### config.mk
export PLATFORM = ihp-sg13g2
export DESIGN_NAME = meta_write_arbiter_flat
export DESIGN_NICKNAME = d
export VERILOG_FILES = /design/src/rtl/meta_write_arbiter_pkg.sv /design/src/rtl/meta_write_arbiter_if.sv /design/src/rtl/meta_write_arbiter_pipe_reg.sv /design/src/rtl/meta_write_arbiter.sv /design/src/flat_wrapper.sv
export SDC_FILE = /design/constraint.sdc
export NUM_CORES = 1
export LEC_CHECK = 0
export CORE_AREA = 18 18 116 138
export DETAILED_ROUTE_END_ITERATION = 8
export DIE_AREA = 0 0 134 156
export DONT_BUFFER_PORTS = 1
export HOLD_SLACK_MARGIN = 0.08
export RECOVER_POWER = 50
export SKIP_CTS_REPAIR_TIMING = 1
export SLEW_MARGIN = 30
export SYNTH_ARGS = -nofsm -noshare
export SYNTH_HDL_FRONTEND = slang
export SYNTH_HIERARCHICAL = 1
export SYNTH_SLANG_ARGS = --single-unit
### constraint.sdc
create_clock -name clock -period 1.45 [get_ports clock]
set_input_delay 0.3625 -clock clock [delete_from_list [all_inputs] [get_ports clock]]
set_output_delay 0.3625 -clock clock [all_outputs]
set_load 0.02 [all_outputs]
### src/rtl/meta_write_arbiter_pkg.sv
// Shared types for the metadata write arbiter: request layout and coherence-state encoding.
package meta_write_arbiter_pkg;

  localparam int COH_W     = 2;
  localparam int IDX_W_DEF = 6;
  localparam int WAYS_DEF  = 8;
  localparam int TAG_W_DEF = 20;

  typedef enum logic [COH_W-1:0] {
    COH_INVALID   = 2'd0,
    COH_SHARED    = 2'd1,
    COH_EXCLUSIVE = 2'd2,
    COH_DIRTY     = 2'd3
  } coh_state_e;

  // Canonical request layout at the default widths; the top builds the same
  // field order at its own parameterised widths.
  typedef struct packed {
    logic [IDX_W_DEF-1:0] idx;
    logic [WAYS_DEF-1:0]  way_en;
    logic [COH_W-1:0]     coh_state;
    logic [TAG_W_DEF-1:0] tag;
  } meta_write_req_t;

endpackage

### src/rtl/meta_write_arbiter_if.sv
// Valid/ready metadata-write channel. A transfer happens only on a rising edge
// where valid and ready are both high; bits are stable whenever valid is high.
interface meta_write_arbiter_if
  import meta_write_arbiter_pkg::*;
#(
  parameter int IDX_W = 6,
  parameter int WAYS  = 8,
  parameter int TAG_W = 20
);

  logic             valid;
  logic             ready;
  logic [IDX_W-1:0] bits_idx;
  logic [WAYS-1:0]  bits_way_en;
  logic [COH_W-1:0] bits_data_coh_state;
  logic [TAG_W-1:0] bits_data_tag;

  modport master (
    output valid, bits_idx, bits_way_en, bits_data_coh_state, bits_data_tag,
    input  ready
  );

  modport slave (
    input  valid, bits_idx, bits_way_en, bits_data_coh_state, bits_data_tag,
    output ready
  );

endinterface

### src/rtl/meta_write_arbiter_pipe_reg.sv
// Single-entry valid/ready register slot; accepts a new entry in the same cycle
// the current one drains, so one request per cycle is sustained.
module meta_write_pipe_reg
  import meta_write_arbiter_pkg::*;
#(
  parameter type T = meta_write_req_t
) (
  input  logic clock,
  input  logic reset,
  input  logic in_valid,
  output logic in_ready,
  input  T     in_data,
  output logic out_valid,
  input  logic out_ready,
  output T     out_data
);

  assign in_ready = ~out_valid | out_ready;

  always_ff @(posedge clock or negedge reset) begin
    if (!reset) begin
      out_valid <= 1'b0;
      out_data  <= '0;
    end else if (in_ready) begin
      out_valid <= in_valid;
      // Payload is left untouched when the slot empties.
      if (in_valid) begin
        out_data <= in_data;
      end
    end
  end

endmodule

### src/rtl/meta_write_arbiter.sv
// Two-input metadata write arbiter: in0 has priority, in1 is force-granted after
// STARVE_LIMIT cycles of losing to in0; output is a single registered slot.
module meta_write_arbiter
  import meta_write_arbiter_pkg::*;
#(
  parameter int IDX_W        = 6,
  parameter int WAYS         = 8,
  parameter int TAG_W        = 20,
  parameter int STARVE_LIMIT = 4
) (
  input  logic clock,
  input  logic reset,
  meta_write_arbiter_if.slave  io_in_0,
  meta_write_arbiter_if.slave  io_in_1,
  meta_write_arbiter_if.master io_out,
  output logic io_starve_active
);

  localparam int CNT_W = $clog2(STARVE_LIMIT + 1);
  localparam logic [CNT_W-1:0] CNT_MAX = CNT_W'(STARVE_LIMIT);

  typedef struct packed {
    logic [IDX_W-1:0] idx;
    logic [WAYS-1:0]  way_en;
    logic [COH_W-1:0] coh_state;
    logic [TAG_W-1:0] tag;
  } req_t;

  logic [CNT_W-1:0] starve_cnt;
  logic [CNT_W-1:0] starve_cnt_nxt;
  logic             force1;
  logic             grant0;
  logic             grant1;
  logic             pipe_ready;
  logic             fire0;
  logic             fire1;
  req_t             in0_req;
  req_t             in1_req;
  req_t             win_req;
  req_t             out_req;

  assign in0_req = '{idx: io_in_0.bits_idx, way_en: io_in_0.bits_way_en,
                     coh_state: io_in_0.bits_data_coh_state, tag: io_in_0.bits_data_tag};
  assign in1_req = '{idx: io_in_1.bits_idx, way_en: io_in_1.bits_way_en,
                     coh_state: io_in_1.bits_data_coh_state, tag: io_in_1.bits_data_tag};

  assign force1 = (starve_cnt == CNT_MAX) & io_in_1.valid;
  assign grant1 = force1 | (~io_in_0.valid & io_in_1.valid);
  assign grant0 = ~grant1 & io_in_0.valid;

  // Readies are held low while reset is asserted so nothing is accepted mid-reset.
  assign io_in_0.ready = reset & pipe_ready & grant0;
  assign io_in_1.ready = reset & pipe_ready & grant1;
  assign fire0         = io_in_0.valid & io_in_0.ready;
  assign fire1         = io_in_1.valid & io_in_1.ready;
  assign win_req       = grant1 ? in1_req : in0_req;

  assign io_starve_active = force1;

  // Only cycles where in1 actually lost to in0 count as starvation.
  always_comb begin
    starve_cnt_nxt = starve_cnt;
    if (!io_in_1.valid || fire1) begin
      starve_cnt_nxt = '0;
    end else if (pipe_ready && grant0 && (starve_cnt != CNT_MAX)) begin
      starve_cnt_nxt = starve_cnt + CNT_W'(1);
    end
  end

  always_ff @(posedge clock or negedge reset) begin
    if (!reset) begin
      starve_cnt <= '0;
    end else begin
      starve_cnt <= starve_cnt_nxt;
    end
  end

  meta_write_pipe_reg #(
    .T (req_t)
  ) u_pipe_reg (
    .clock     (clock),
    .reset     (reset),
    .in_valid  (fire0 | fire1),
    .in_ready  (pipe_ready),
    .in_data   (win_req),
    .out_valid (io_out.valid),
    .out_ready (io_out.ready),
    .out_data  (out_req)
  );

  assign io_out.bits_idx            = out_req.idx;
  assign io_out.bits_way_en         = out_req.way_en;
  assign io_out.bits_data_coh_state = out_req.coh_state;
  assign io_out.bits_data_tag       = out_req.tag;

endmodule

### src/flat_wrapper.sv
// flat-port wrapper written by rule: the top's interface ports become plain ports
module meta_write_arbiter_flat import meta_write_arbiter_pkg::*;
#(
  parameter int IDX_W        = 6,
  parameter int WAYS         = 8,
  parameter int TAG_W        = 20,
  parameter int STARVE_LIMIT = 4
)
  (clock, reset, io_starve_active, io_in_0_valid, io_in_0_bits_idx, io_in_0_bits_way_en, io_in_0_bits_data_coh_state, io_in_0_bits_data_tag, io_in_0_ready, io_in_1_valid, io_in_1_bits_idx, io_in_1_bits_way_en, io_in_1_bits_data_coh_state, io_in_1_bits_data_tag, io_in_1_ready, io_out_valid, io_out_bits_idx, io_out_bits_way_en, io_out_bits_data_coh_state, io_out_bits_data_tag, io_out_ready);
  meta_write_arbiter_if #(.IDX_W(IDX_W), .WAYS(WAYS), .TAG_W(TAG_W)) io_in_0_i ();
  meta_write_arbiter_if #(.IDX_W(IDX_W), .WAYS(WAYS), .TAG_W(TAG_W)) io_in_1_i ();
  meta_write_arbiter_if #(.IDX_W(IDX_W), .WAYS(WAYS), .TAG_W(TAG_W)) io_out_i ();
  input  logic clock;
  input  logic reset;
  output logic io_starve_active;
  input wire logic [$bits(io_in_0_i.valid)-1:0] io_in_0_valid;
  input wire logic [$bits(io_in_0_i.bits_idx)-1:0] io_in_0_bits_idx;
  input wire logic [$bits(io_in_0_i.bits_way_en)-1:0] io_in_0_bits_way_en;
  input wire logic [$bits(io_in_0_i.bits_data_coh_state)-1:0] io_in_0_bits_data_coh_state;
  input wire logic [$bits(io_in_0_i.bits_data_tag)-1:0] io_in_0_bits_data_tag;
  output wire logic [$bits(io_in_0_i.ready)-1:0] io_in_0_ready;
  input wire logic [$bits(io_in_1_i.valid)-1:0] io_in_1_valid;
  input wire logic [$bits(io_in_1_i.bits_idx)-1:0] io_in_1_bits_idx;
  input wire logic [$bits(io_in_1_i.bits_way_en)-1:0] io_in_1_bits_way_en;
  input wire logic [$bits(io_in_1_i.bits_data_coh_state)-1:0] io_in_1_bits_data_coh_state;
  input wire logic [$bits(io_in_1_i.bits_data_tag)-1:0] io_in_1_bits_data_tag;
  output wire logic [$bits(io_in_1_i.ready)-1:0] io_in_1_ready;
  output wire logic [$bits(io_out_i.valid)-1:0] io_out_valid;
  output wire logic [$bits(io_out_i.bits_idx)-1:0] io_out_bits_idx;
  output wire logic [$bits(io_out_i.bits_way_en)-1:0] io_out_bits_way_en;
  output wire logic [$bits(io_out_i.bits_data_coh_state)-1:0] io_out_bits_data_coh_state;
  output wire logic [$bits(io_out_i.bits_data_tag)-1:0] io_out_bits_data_tag;
  input wire logic [$bits(io_out_i.ready)-1:0] io_out_ready;
  assign io_in_0_i.valid = io_in_0_valid;
  assign io_in_0_i.bits_idx = io_in_0_bits_idx;
  assign io_in_0_i.bits_way_en = io_in_0_bits_way_en;
  assign io_in_0_i.bits_data_coh_state = io_in_0_bits_data_coh_state;
  assign io_in_0_i.bits_data_tag = io_in_0_bits_data_tag;
  assign io_in_0_ready = io_in_0_i.ready;
  assign io_in_1_i.valid = io_in_1_valid;
  assign io_in_1_i.bits_idx = io_in_1_bits_idx;
  assign io_in_1_i.bits_way_en = io_in_1_bits_way_en;
  assign io_in_1_i.bits_data_coh_state = io_in_1_bits_data_coh_state;
  assign io_in_1_i.bits_data_tag = io_in_1_bits_data_tag;
  assign io_in_1_ready = io_in_1_i.ready;
  assign io_out_valid = io_out_i.valid;
  assign io_out_bits_idx = io_out_i.bits_idx;
  assign io_out_bits_way_en = io_out_i.bits_way_en;
  assign io_out_bits_data_coh_state = io_out_i.bits_data_coh_state;
  assign io_out_bits_data_tag = io_out_i.bits_data_tag;
  assign io_out_i.ready = io_out_ready;
  meta_write_arbiter #(.IDX_W(IDX_W), .WAYS(WAYS), .TAG_W(TAG_W), .STARVE_LIMIT(STARVE_LIMIT)) u_core (.clock(clock), .reset(reset), .io_in_0(io_in_0_i), .io_in_1(io_in_1_i), .io_out(io_out_i), .io_starve_active(io_starve_active));
endmodule
==> results of run 1 <==
-- flip-flops by register name, indices dropped and copies added (netlist names) --
signal and flops:
u_core/starve_cnt 3, u_core/u_pipe_reg/out_data 36, u_core/u_pipe_reg/out_valid 1
-- through the flow --
step	power (mW)	setup WS, ns	cell area (µm²)	util [%]	std cells
after floorplan	2.35	0.171	3920	-	152
after global placement	2.42	0.126	3760	32.9	158
after detailed placement	2.43	0.0846	3760	32.9	158
after CTS	2.92	-0.0154	3890	34.1	167
after global routing	3.01	-0.000146	3900	34.2	168
final	2.88	0.0951	3900	34.2	168
-- worst max-delay path: stages (launching register included) --
cell and delay, ns:
dfrbpq_1 0.23, nor2_2 0.10, a21o_1 0.14, buf_4 0.12
and3_2 0.19
-- cell families after synthesis --
logic type / share of synthesized area (%)
compound gates: 2.41
xor+xnor: 0.371
buf+inv: 8.43
flops: 50.0
mux: 34.0
simple gates: 4.77
-- synth_stat cells, drive strengths merged --
library cell and number:
a21o 3, a21oi 4, a22oi 1, and2 3
and3 1, buf 8, dfrbpq 40, inv 2
mux2 72, nand2 7, nand2b 2, nand3b 1
nand4 1, nor2 2, nor2b 3, o21ai 1
xor2 1
-- worst max-delay path by stage --
stage,endpoint,slack [ns],cells after the start
6_report,io_in_1_ready,0.1,4
3_3_place_gp,u_core/u_pipe_reg/out_data[34]$_DFFE_PN0P_,0.13,6
2_1_floorplan,io_in_1_ready,0.17,5
5_1_grt,io_in_1_ready,-0.0001,4
4_1_cts,io_in_1_ready,-0.02,4
3_5_place_dp,u_core/u_pipe_reg/out_data[33]$_DFFE_PN0P_,0.08,6
-- per-layer routing --
| layer | vias up | routed length (µm) | share of wire [%] | GRT usage (%) |
|---|---|---|---|---|
| Metal5 | - | 0 | 0 | 0 |
| Metal2 | 545 | 4100 | 54 | 11.9 |
| Metal4 | 0 | 3 | 0.040 | 0 |
| Metal3 | 2 | 3480 | 46 | 8.09 |
| Metal1 | 605 | - | - | - |
-- power by group through the flow --
stage	Sequential, mW	Clock, mW	Combinational, mW
2_1_floorplan	2.04	0	0.319
3_3_place_gp	2.11	0	0.306
3_5_place_dp	2.11	0	0.316
4_1_cts	2.10	0.503	0.315
5_1_grt	2.12	0.550	0.341
6_report	2.09	0.478	0.312
-- cell type report --
| class | count | area [µm²] |
|---|---|---|
| clock buffer | 9 | 131 |
| fill | 728 | 7520 |
| inverter | 2 | 10.9 |
| multi-input combinational | 102 | 1620 |
| sequential | 40 | 1960 |
| timing repair buffer | 15 | 178 |
==> results.txt, run 1 <==
TritonCTS clock tree: done
Slew headroom: 91.9%
Yosys top cell by area: dfrbpq_1
DR pass1 iterations: 4
WL/cell: 45.1 µm
fin. max-slew vios: 0
CTS Buf Count: 9
YS warnings: 5
total global routing overflow: 0
Cell Area, Synth: 0.00392 mm²
Int Pwr: 2.26 mW
Area growth, synth to finish: -0.371%
first-pass GRT wire length: 10600 µm
full die area: 0.0209 mm²
Final min period: 1.35 ns
# diodes: 0
Worst Setup Start Kind: flop
number of H-tree levels: 3
combinational power share: 10.9%
status: finished clean
worst reg2reg path depth: 7
clock power share: 16.6%
WP data arrival: 0.99 ns
pin count of the biggest net entering global routing: 45
Die X: 134 µm
Max Clock Freq: 738 MHz
Net Sw Frac: 21.4%
Worst IR Drop VDD: 0.00260 V
max-fanout violation count: 0
gr usage total: 4.89%
Max FO, Critical Path: 7
r2r endpoint: u_core/u_pipe_reg/out_data[35]$_DFFE_PN0P_
post-synthesis register bit count: 40
Die Y: 156 µm
CTS Root Cell: buf_4
Static Leak: 491 nW
Final setup viols: 0
R2R Setup Slk: 0.20 ns
setup TNS: 0 ns
initial antenna violation count: 0
DRC Markers: 0
commonest non-fill, non-tap cell in the layout: mux2_1
Slew @ Worst Pin: 0.204 ns
sequential element share of the synthesized area: 50.0%
# IOs: 117
Final period util: 93.4%
count of buffers inserted at the top-level ports: 0
clock buffer depth: 2
P_sw: 614 µW
Nets: 247
routed wire length: 7590 µm
synth top area cells: dfrbpq_1, mux2_1, buf_16, mux2_2, buf_8
crit path capture type: primary output
drt first-iter violations: 38
top cell type's share of synthesized area: 50.0%
Final Hold Fails: 0
Max Clock Skew: 0.0113 ns
Clock transition at path regs: 0.05 ns
Routed Antenna Nets: 0
syn nets: 229
critical path startpoint: u_core/starve_cnt[1]$_DFFE_PN0P_
syn_area_per_cell: 25.8 µm²
Initial Util: 34.3%
DR vias/cell: 6.86
Crit Path Category: flop to primary output
Seq pwr share: 72.5%
library cells used by synthesis: 22
layout cell share with drive strength beyond 1: 20.2%
Post-Syn Instances: 152
RR Startpoint: u_core/u_pipe_reg/out_valid$_DFFE_PN0P_
Core Box Area: 0.0114 mm²
routability cong.: 0.566
row count: 31
Final HPWL DP: 6090 µm
hold slack: 0.230 ns
vias in the first global route: 1283
most frequent cells in the layout: mux2_1, dfrbpq_1, mux2_2, buf_4, buf_1
Power Density: 737 mW/mm²
HP Class: input pin to asynchronous set/reset pin
tap cell count: 0
CP required: 1.09 ns
Max Cap Viol: 0
clock sink total: 40
vias: 1152
Worst-Skew Late Latency: 0.23 ns
(Power assumes the default switching activity.)
==> run 2: changes to the inputs <==
--- a/config.mk
+++ b/config.mk
@@ -5,12 +5,14 @@
 export SDC_FILE = /design/constraint.sdc
 export NUM_CORES = 1
 export LEC_CHECK = 0
-export CORE_AREA = 18 18 116 138
+export ABC_AREA = 1
+export CORE_AREA = 18 18 123 146
 export DETAILED_ROUTE_END_ITERATION = 8
-export DIE_AREA = 0 0 134 156
+export DIE_AREA = 0 0 141 164
 export DONT_BUFFER_PORTS = 1
 export HOLD_SLACK_MARGIN = 0.08
 export RECOVER_POWER = 50
+export REMOVE_ABC_BUFFERS = 1
 export SKIP_CTS_REPAIR_TIMING = 1
 export SLEW_MARGIN = 30
 export SYNTH_ARGS = -nofsm -noshare
==> run 2 against run 1 <==
Effect of this change: sequential share of layout area shrank 6.9 points; register-to-register slack lost 0.05 ns; fmax shrank 1.3%; area after synthesis grew 14%; final area grew 16%; final cell count grew 99%; critical path depth grew 3; clock skew shrank 0.0071 ns; critical endpoint unchanged; combinational power grew 28%; critical path type unchanged; worst setup slack lost 0.018 ns; highest routed layer unchanged.
==> results.txt, run 2 <==
WP data arrival: 1.01 ns (+0.02 ns)
P_sw: 743 µW (+21%)
crit path capture type: primary output
synth top area cells: dfrbpq_1, nand2_2, nand2_1, nand3_1, o21ai_1
Initial Util: 34.3% (-0.041 points)
WL/cell: 27.2 µm (-40%)
Worst IR Drop VDD: 0.00723 V (+180%)
TritonCTS clock tree: done
first-pass GRT wire length: 13200 µm (+24%)
Die Y: 164 µm (+5.1%)
Setup Slack @ Placement: 0.0676 ns (-0.0169 ns)
fin area: 0.00453 mm² (+16%)
fin. max-slew vios: 0 (unchanged)
number of H-tree levels: 3 (unchanged)
Worst Setup Start Kind: flop
YS warnings: 5 (unchanged)
Max Clock Freq: 728 MHz (-1.3%)
# fillers: 890 (+22%)
commonest non-fill, non-tap cell in the layout: nand2_2
Reg with most FFs: u_core/u_pipe_reg/out_data
CTS Buf Count: 9 (unchanged)
syn_area_per_cell: 14.6 µm² (-43%)
Final Hold Fails: 0 (unchanged)
routability cong.: 0.541 (-4.4%)
Placed Instances: 322 (+100%)
# IOs: 117 (unchanged)
routed wire length: 9100 µm (+20%)
Net Sw Frac: 25.0% (+3.6 points)
post-synthesis register bit count: 40 (unchanged)
count leader, synth: nand2_2
most used cell, CP: nand2_2
vias: 1901 (+65%)
biggest regs: u_core/u_pipe_reg/out_data (36), u_core/starve_cnt (3), u_core/u_pipe_reg/out_valid (1)
vias in the first global route: 1881 (+47%)
Final HPWL DP: 7420 µm (+22%)
Post-Syn Instances: 307 (+100%)
critical path startpoint: u_core/starve_cnt[0]$_DFFE_PN0P_
Primary FF master, synth: dfrbpq_1
Final setup viols: 0 (unchanged)
Area growth, synth to finish: 1.34%
Seq. cell area: 0.00196 mm² (about the same)
Static Leak: 548 nW (+12%)
Top delay family on crit path: simple AND/OR/NAND/NOR gates
RR Startpoint: u_core/starve_cnt[0]$_DFFE_PN0P_
post-synthesis simple-gate area fraction: 33.4% (+29 points)
Final min period: 1.37 ns (+0.0182 ns)
# diodes: 0 (unchanged)
row count: 33 (+6.5%)
Power Density: 656 mW/mm² (-11%)
worst reg2reg path depth: 9 (+2)
Slew @ Worst Pin: 0.194 ns (-0.00957 ns)
Slowest-stage cell, CP: dfrbpq_2
DR pass1 iterations: 4 (unchanged)
Post-synth top cells: nand2_2, nand2_1, inv_1
R2R Setup Slk: 0.15 ns (-0.05 ns)
DRC Markers: 0 (unchanged)
Max Cap Viol: 0 (unchanged)
Routed Antenna Nets: 0 (unchanged)
initial antenna violation count: 0 (unchanged)
Max Clock Skew: 0.00418 ns (-0.00715 ns)
setup TNS: 0 ns (unchanged)
Cell Area, Synth: 0.00447 mm² (+14%)
library cells used by synthesis: 18 (-18%)
status: finished clean
clock power share: 15.8% (-0.8 points)
layout cell share with drive strength beyond 1: 25.4% (+5.2 points)
combinational power share: 13.5% (+2.6 points)
top cell type's share of synthesized area: 43.8% (-6.2 points)
total global routing overflow: 0 (unchanged)
pin count of the biggest net entering global routing: 42 (-6.7%)
fin cells: 334 (+99%)
CP required: 1.09 ns (about the same)
largest family of logic cells by synthesized area: simple AND/OR/NAND/NOR gates
mux contribution to synthesized area: 0% (-34 points)
CTS Root Cell: buf_4
Die X: 141 µm (+5.2%)
gr usage total: 5.44% (+0.54 points)
clock buffer depth: 2 (unchanged)
max reg flops: 36 (unchanged)
Crit Path Category: flop to primary output
HP Class: input pin to asynchronous set/reset pin
number of buffer and inverter stages on the critical path: 2 (+1)
XOR/XNOR Fraction of Synth Area: 0.649% (+0.28 points)
Core Box Area: 0.0131 mm² (+14%)
r2r endpoint: u_core/u_pipe_reg/out_data[18]$_DFFE_PN0P_
Worst-Skew Late Latency: 0.23 ns (about the same)
Final period util: 94.7% (+1.3 points)
Slew headroom: 92.3% (+0.38 points)
setup ws final: 0.0769 ns (-0.0182 ns)
count of buffers inserted at the top-level ports: 0 (unchanged)
Nets: 413 (+67%)
Max FO, Critical Path: 8 (+1)
post-synthesis compound-gate area fraction: 7.71% (+5.3 points)
area of the multi-input gates: 0.00187 mm² (+15%)
CP peak stage delay: 0.21 ns (-0.02 ns)
Yosys top cell by area: dfrbpq_1
drt first-iter violations: 75 (+97%)
most frequent cells in the layout: nand2_2, nand2_1, inv_1, nand3_1, dfrbpq_1
full die area: 0.0231 mm² (+11%)
Clock transition at path regs: 0.04 ns (about the same)
clock sink total: 40 (unchanged)
max-fanout violation count: 0 (unchanged)
Seq pwr share: 70.8% (-1.7 points)
Post-DP Area: 0.00437 mm² (+16%)
crit-path cells: nor2_2 > nand2_2 > nand2_2 > nand2_2 > buf_4 > nor2_1 > buf_2
tap cell count: 0 (unchanged)
sequential element share of the synthesized area: 43.8% (-6.2 points)
DR vias/cell: 5.69 (-17%)
Int Pwr: 2.23 mW (-1.4%)
run 2: cell types whose count changed in the layout (fill, tap and decap cells not counted), sizes merged, moves of 2 or more:
cell	previous run	this run
mux2	72	0
and2	3	0
nand2	7	117
nor2b	3	1
a21oi	4	1
o21ai	1	37
nand3	0	39
a21o	3	0
buf	24	47
nor2	2	4
inv	2	44
nand2b	2	0
run 2: metrics by stage:
stage               total power, mW  utilization [%]  hold WS [ns]
finish                         2.97             34.7         0.229
global route                   3.12             34.7         0.200
CTS                            3.01             34.5         0.233
detailed placement             2.54             33.5         0.352
global placement               2.52             33.5         0.349
floorplan                      2.37                -         0.328
run 2: cell families (layout without fill, tap and decap cells):
logic type      Yosys count  count (layout)
flops                    40              40
xor+xnor                  2               2
buf+inv                  64              91
simple gates            163             163
compound gates           38              38
run 2: final cells by class:
class,count,share of cell area [%]
clock buffers,9,2.88
multi-input cells,203,41.2
flip-flops and latches,40,43.3
inverters,44,5.33
repair buffers,38,7.29
run 2: how the worst max path moves through the flow:
stage	to	cells past startpoint	slack [ns]
5_1_grt	io_in_1_ready	7	-0.003
6_report	io_in_1_ready	7	0.08
2_1_floorplan	u_core/u_pipe_reg/out_data[19]$_DFFE_PN0P_	6	-1.77
3_5_place_dp	u_core/u_pipe_reg/out_data[18]$_DFFE_PN0P_	10	0.07
3_3_place_gp	u_core/u_pipe_reg/out_data[10]$_DFFE_PN0P_	9	0.12
4_1_cts	io_in_1_ready	7	-0.07
run 2: routing by layer:
layer	global-route usage [%]	wire length, µm
Metal5	0	0
Metal4	0	111
Metal3	8.01	3840
Metal2	14.5	5140
run 2: power by group through the flow:
stage | clock (mW) | sequential, mW | combinational (mW)
floorplan | 0 | 2.07 | 0.299
global placement | 0 | 2.14 | 0.387
detailed placement | 0 | 2.13 | 0.402
CTS | 0.485 | 2.12 | 0.402
global route | 0.528 | 2.14 | 0.455
finish | 0.469 | 2.10 | 0.400
==> run 3: changes to the inputs <==
--- a/config.mk
+++ b/config.mk
@@ -6,10 +6,10 @@
 export NUM_CORES = 1
 export LEC_CHECK = 0
 export ABC_AREA = 1
+export BUFFER_PORTS_ARGS = -buffer_cell sg13g2_buf_2
 export CORE_AREA = 18 18 123 146
 export DETAILED_ROUTE_END_ITERATION = 8
 export DIE_AREA = 0 0 141 164
-export DONT_BUFFER_PORTS = 1
 export HOLD_SLACK_MARGIN = 0.08
 export RECOVER_POWER = 50
 export REMOVE_ABC_BUFFERS = 1
==> constraint.sdc (replaced) <==
create_clock -name clock -period 1.56 [get_ports clock]
set_input_delay 0.39 -clock clock [delete_from_list [all_inputs] [get_ports clock]]
set_output_delay 0.39 -clock clock [all_outputs]
set_load 0.02 [all_outputs]
==> run 3 against run 2 <==
Effect of this change: non-clock buffer count is 119 higher; first-iteration DRC count is 35% higher; die area stayed put; sequential share of layout area is 8.1 points lower; worst setup slack better by 0.027 ns; largest power group unchanged.
==> results.txt, run 3 (synthesis results as in run 2) <==
clock buffer depth: 2 (unchanged)
vias: 2249 (+18%)
drt first-iter violations: 101 (+35%)
Worst Setup Start Kind: flop
Endpoint, Worst Hold: u_core/u_pipe_reg/out_data[10]$_DFFE_PN0P_
Int Pwr: 2.20 mW (-1.3%)
routed wire length: 10100 µm (+11%)
Max Clock Freq: 687 MHz
clock power share: 14.7% (-1.1 points)
clock sink total: 40 (unchanged)
full die area: 0.0231 mm² (unchanged)
Max FO, Critical Path: 7 (-1)
Final period util: 93.3%
Crit Path Category: flop to primary output
gr usage total: 6.10% (+0.66 points)
Routed Antenna Nets: 0 (unchanged)
vias in the first global route: 2310 (+23%)
RR Startpoint: u_core/starve_cnt[0]$_DFFE_PN0P_
Final setup viols: 0 (unchanged)
Slew headroom: 90.4% (-1.9 points)
RSZ-0062 raised after global routing: false
total global routing overflow: 0 (unchanged)
r2r endpoint: u_core/u_pipe_reg/out_data[2]$_DFFE_PN0P_
R2R Setup Slk: 0.27 ns (+0.12 ns)
commonest non-fill, non-tap cell in the layout: buf_2
first-pass GRT wire length: 15300 µm (+16%)
max reg flops: 36 (unchanged)
crit path capture type: primary output
hold slack: 0.285 ns (+0.0568 ns)
Die X: 141 µm (unchanged)
# IOs: 117 (unchanged)
Max Cap Viol: 0 (unchanged)
hold wc startpoint: u_core/u_pipe_reg/out_data[10]$_DFFE_PN0P_
fin. max-slew vios: 0 (unchanged)
Placed Instances: 444 (+38%)
pin count of the biggest net entering global routing: 9 (-79%)
count of buffers inserted at the top-level ports: 116 (+116)
initial antenna violation count: 0 (unchanged)
Nets: 532 (+29%)
# diodes: 0 (unchanged)
TritonCTS clock tree: done
biggest regs: u_core/u_pipe_reg/out_data (36), u_core/starve_cnt (3), u_core/u_pipe_reg/out_valid (1)
DR vias/cell: 4.96 (-13%)
combinational power share: 24.8% (+11 points)
setup TNS: 0 ns (unchanged)
Static Leak: 492 nW (-10%)
Max Clock Skew: 0.00340 ns (-0.000780 ns)
row count: 33 (unchanged)
P_sw: 748 µW (+0.68%)
Area growth, synth to finish: 24.6%
Clock transition at path regs: 0.04 ns (about the same)
tap cell count: 0 (unchanged)
Core Box Area: 0.0131 mm² (unchanged)
most frequent cells in the layout: buf_2, buf_1, nand2_2, nand2_1, inv_1
Die Y: 164 µm (unchanged)
max-fanout violation count: 0 (unchanged)
routability cong.: 0.538 (-0.70%)
Final Hold Fails: 0 (unchanged)
WP data arrival: 1.07 ns (+0.06 ns)
status: finished clean
Final HPWL DP: 8600 µm (+16%)
Reg with most FFs: u_core/u_pipe_reg/out_data
fin cells: 453 (+36%)
CTS Root Cell: buf_4
DR pass1 iterations: 4 (unchanged)
worst reg2reg path depth: 9 (unchanged)
Power Density: 530 mW/mm² (-19%)
Net Sw Frac: 25.4% (+0.37 points)
CTS Buf Count: 9 (unchanged)
number of H-tree levels: 3 (unchanged)
Initial Util: 34.3% (unchanged)
WL/cell: 22.2 µm (-19%)
setup ws final: 0.104 ns (+0.0272 ns)
Final min period: 1.46 ns
Slew @ Worst Pin: 0.242 ns (+0.0474 ns)
Worst-Skew Late Latency: 0.23 ns (about the same)
Hold Crit Depth: 2
DRC Markers: 0 (unchanged)
Seq pwr share: 60.5% (-10 points)
Setup Slack @ Placement: 0.0772 ns (+0.00957 ns)
layout cell share with drive strength beyond 1: 36.6% (+11 points)
CP required: 1.17 ns (+0.08 ns)
Worst IR Drop VDD: 0.00922 V (+27%)
HP Class: flop to flop
overall power: 2.95 mW (-0.79%)
## run 3: cell count changes in the layout (fill, tap and decap cells not counted), sizes merged
cell	before	now
buf	47	166
## run 3: power groups by stage
stage,Sequential [mW],Clock (mW),Combinational (mW)
finish,1.78,0.434,0.732
global route,1.80,0.492,0.812
CTS,1.79,0.449,0.791
detailed placement,1.80,0,0.790
global placement,1.80,0,0.778
floorplan,1.92,0,0.278
## run 3: worst max-delay path, cell delays in order, from the launching register on
cell and delay (ns):
dfrbpq_1 0.23, nor2_2 0.09, nand2_2 0.07, nand2_2 0.05
nand2_2 0.07, buf_2 0.12, nor2_1 0.09, buf_2 0.12
## run 3: worst max path at each step
stage	slack (ns)	endpoint	start	cells after the start
floorplan	-1.69	u_core/u_pipe_reg/out_data[19]$_DFFE_PN0P_	io_in_0_valid	6
global placement	0.11	u_core/u_pipe_reg/out_data[9]$_DFFE_PN0P_	reset	5
detailed placement	0.08	u_core/u_pipe_reg/out_data[9]$_DFFE_PN0P_	reset	5
CTS	0.04	io_in_1_ready	u_core/starve_cnt[0]$_DFFE_PN0P_	7
global route	0.001	io_in_1_ready	u_core/starve_cnt[0]$_DFFE_PN0P_	7
finish	0.10	io_in_1_ready	u_core/starve_cnt[0]$_DFFE_PN0P_	7
## run 3: area by class of cell
cell class                 count  area [µm²]
fill                         863        7480
inverter                      44         241
multi-input combinational    203        1870
sequential                    40        1960
clock buffer                   9         131
timing repair buffer         157        1370
## run 3: metrics by stage
step / util, % / cell area, µm²
2_1_floorplan: - / 4070
3_3_place_gp: 42.2 / 5500
3_5_place_dp: 42.2 / 5500
5_1_grt: 42.7 / 5570
6_report: 42.7 / 5570
4_1_cts: 43.2 / 5630
## run 3: per-layer routing
layer / wire length, µm / track usage [%] / vias up
Metal2: 5790 / 16.6 / 953
Metal4: 78 / 0 / 0
Metal1: - / - / 1280
Metal3: 4180 / 8.79 / 16
Metal5: 0 / 0 / -
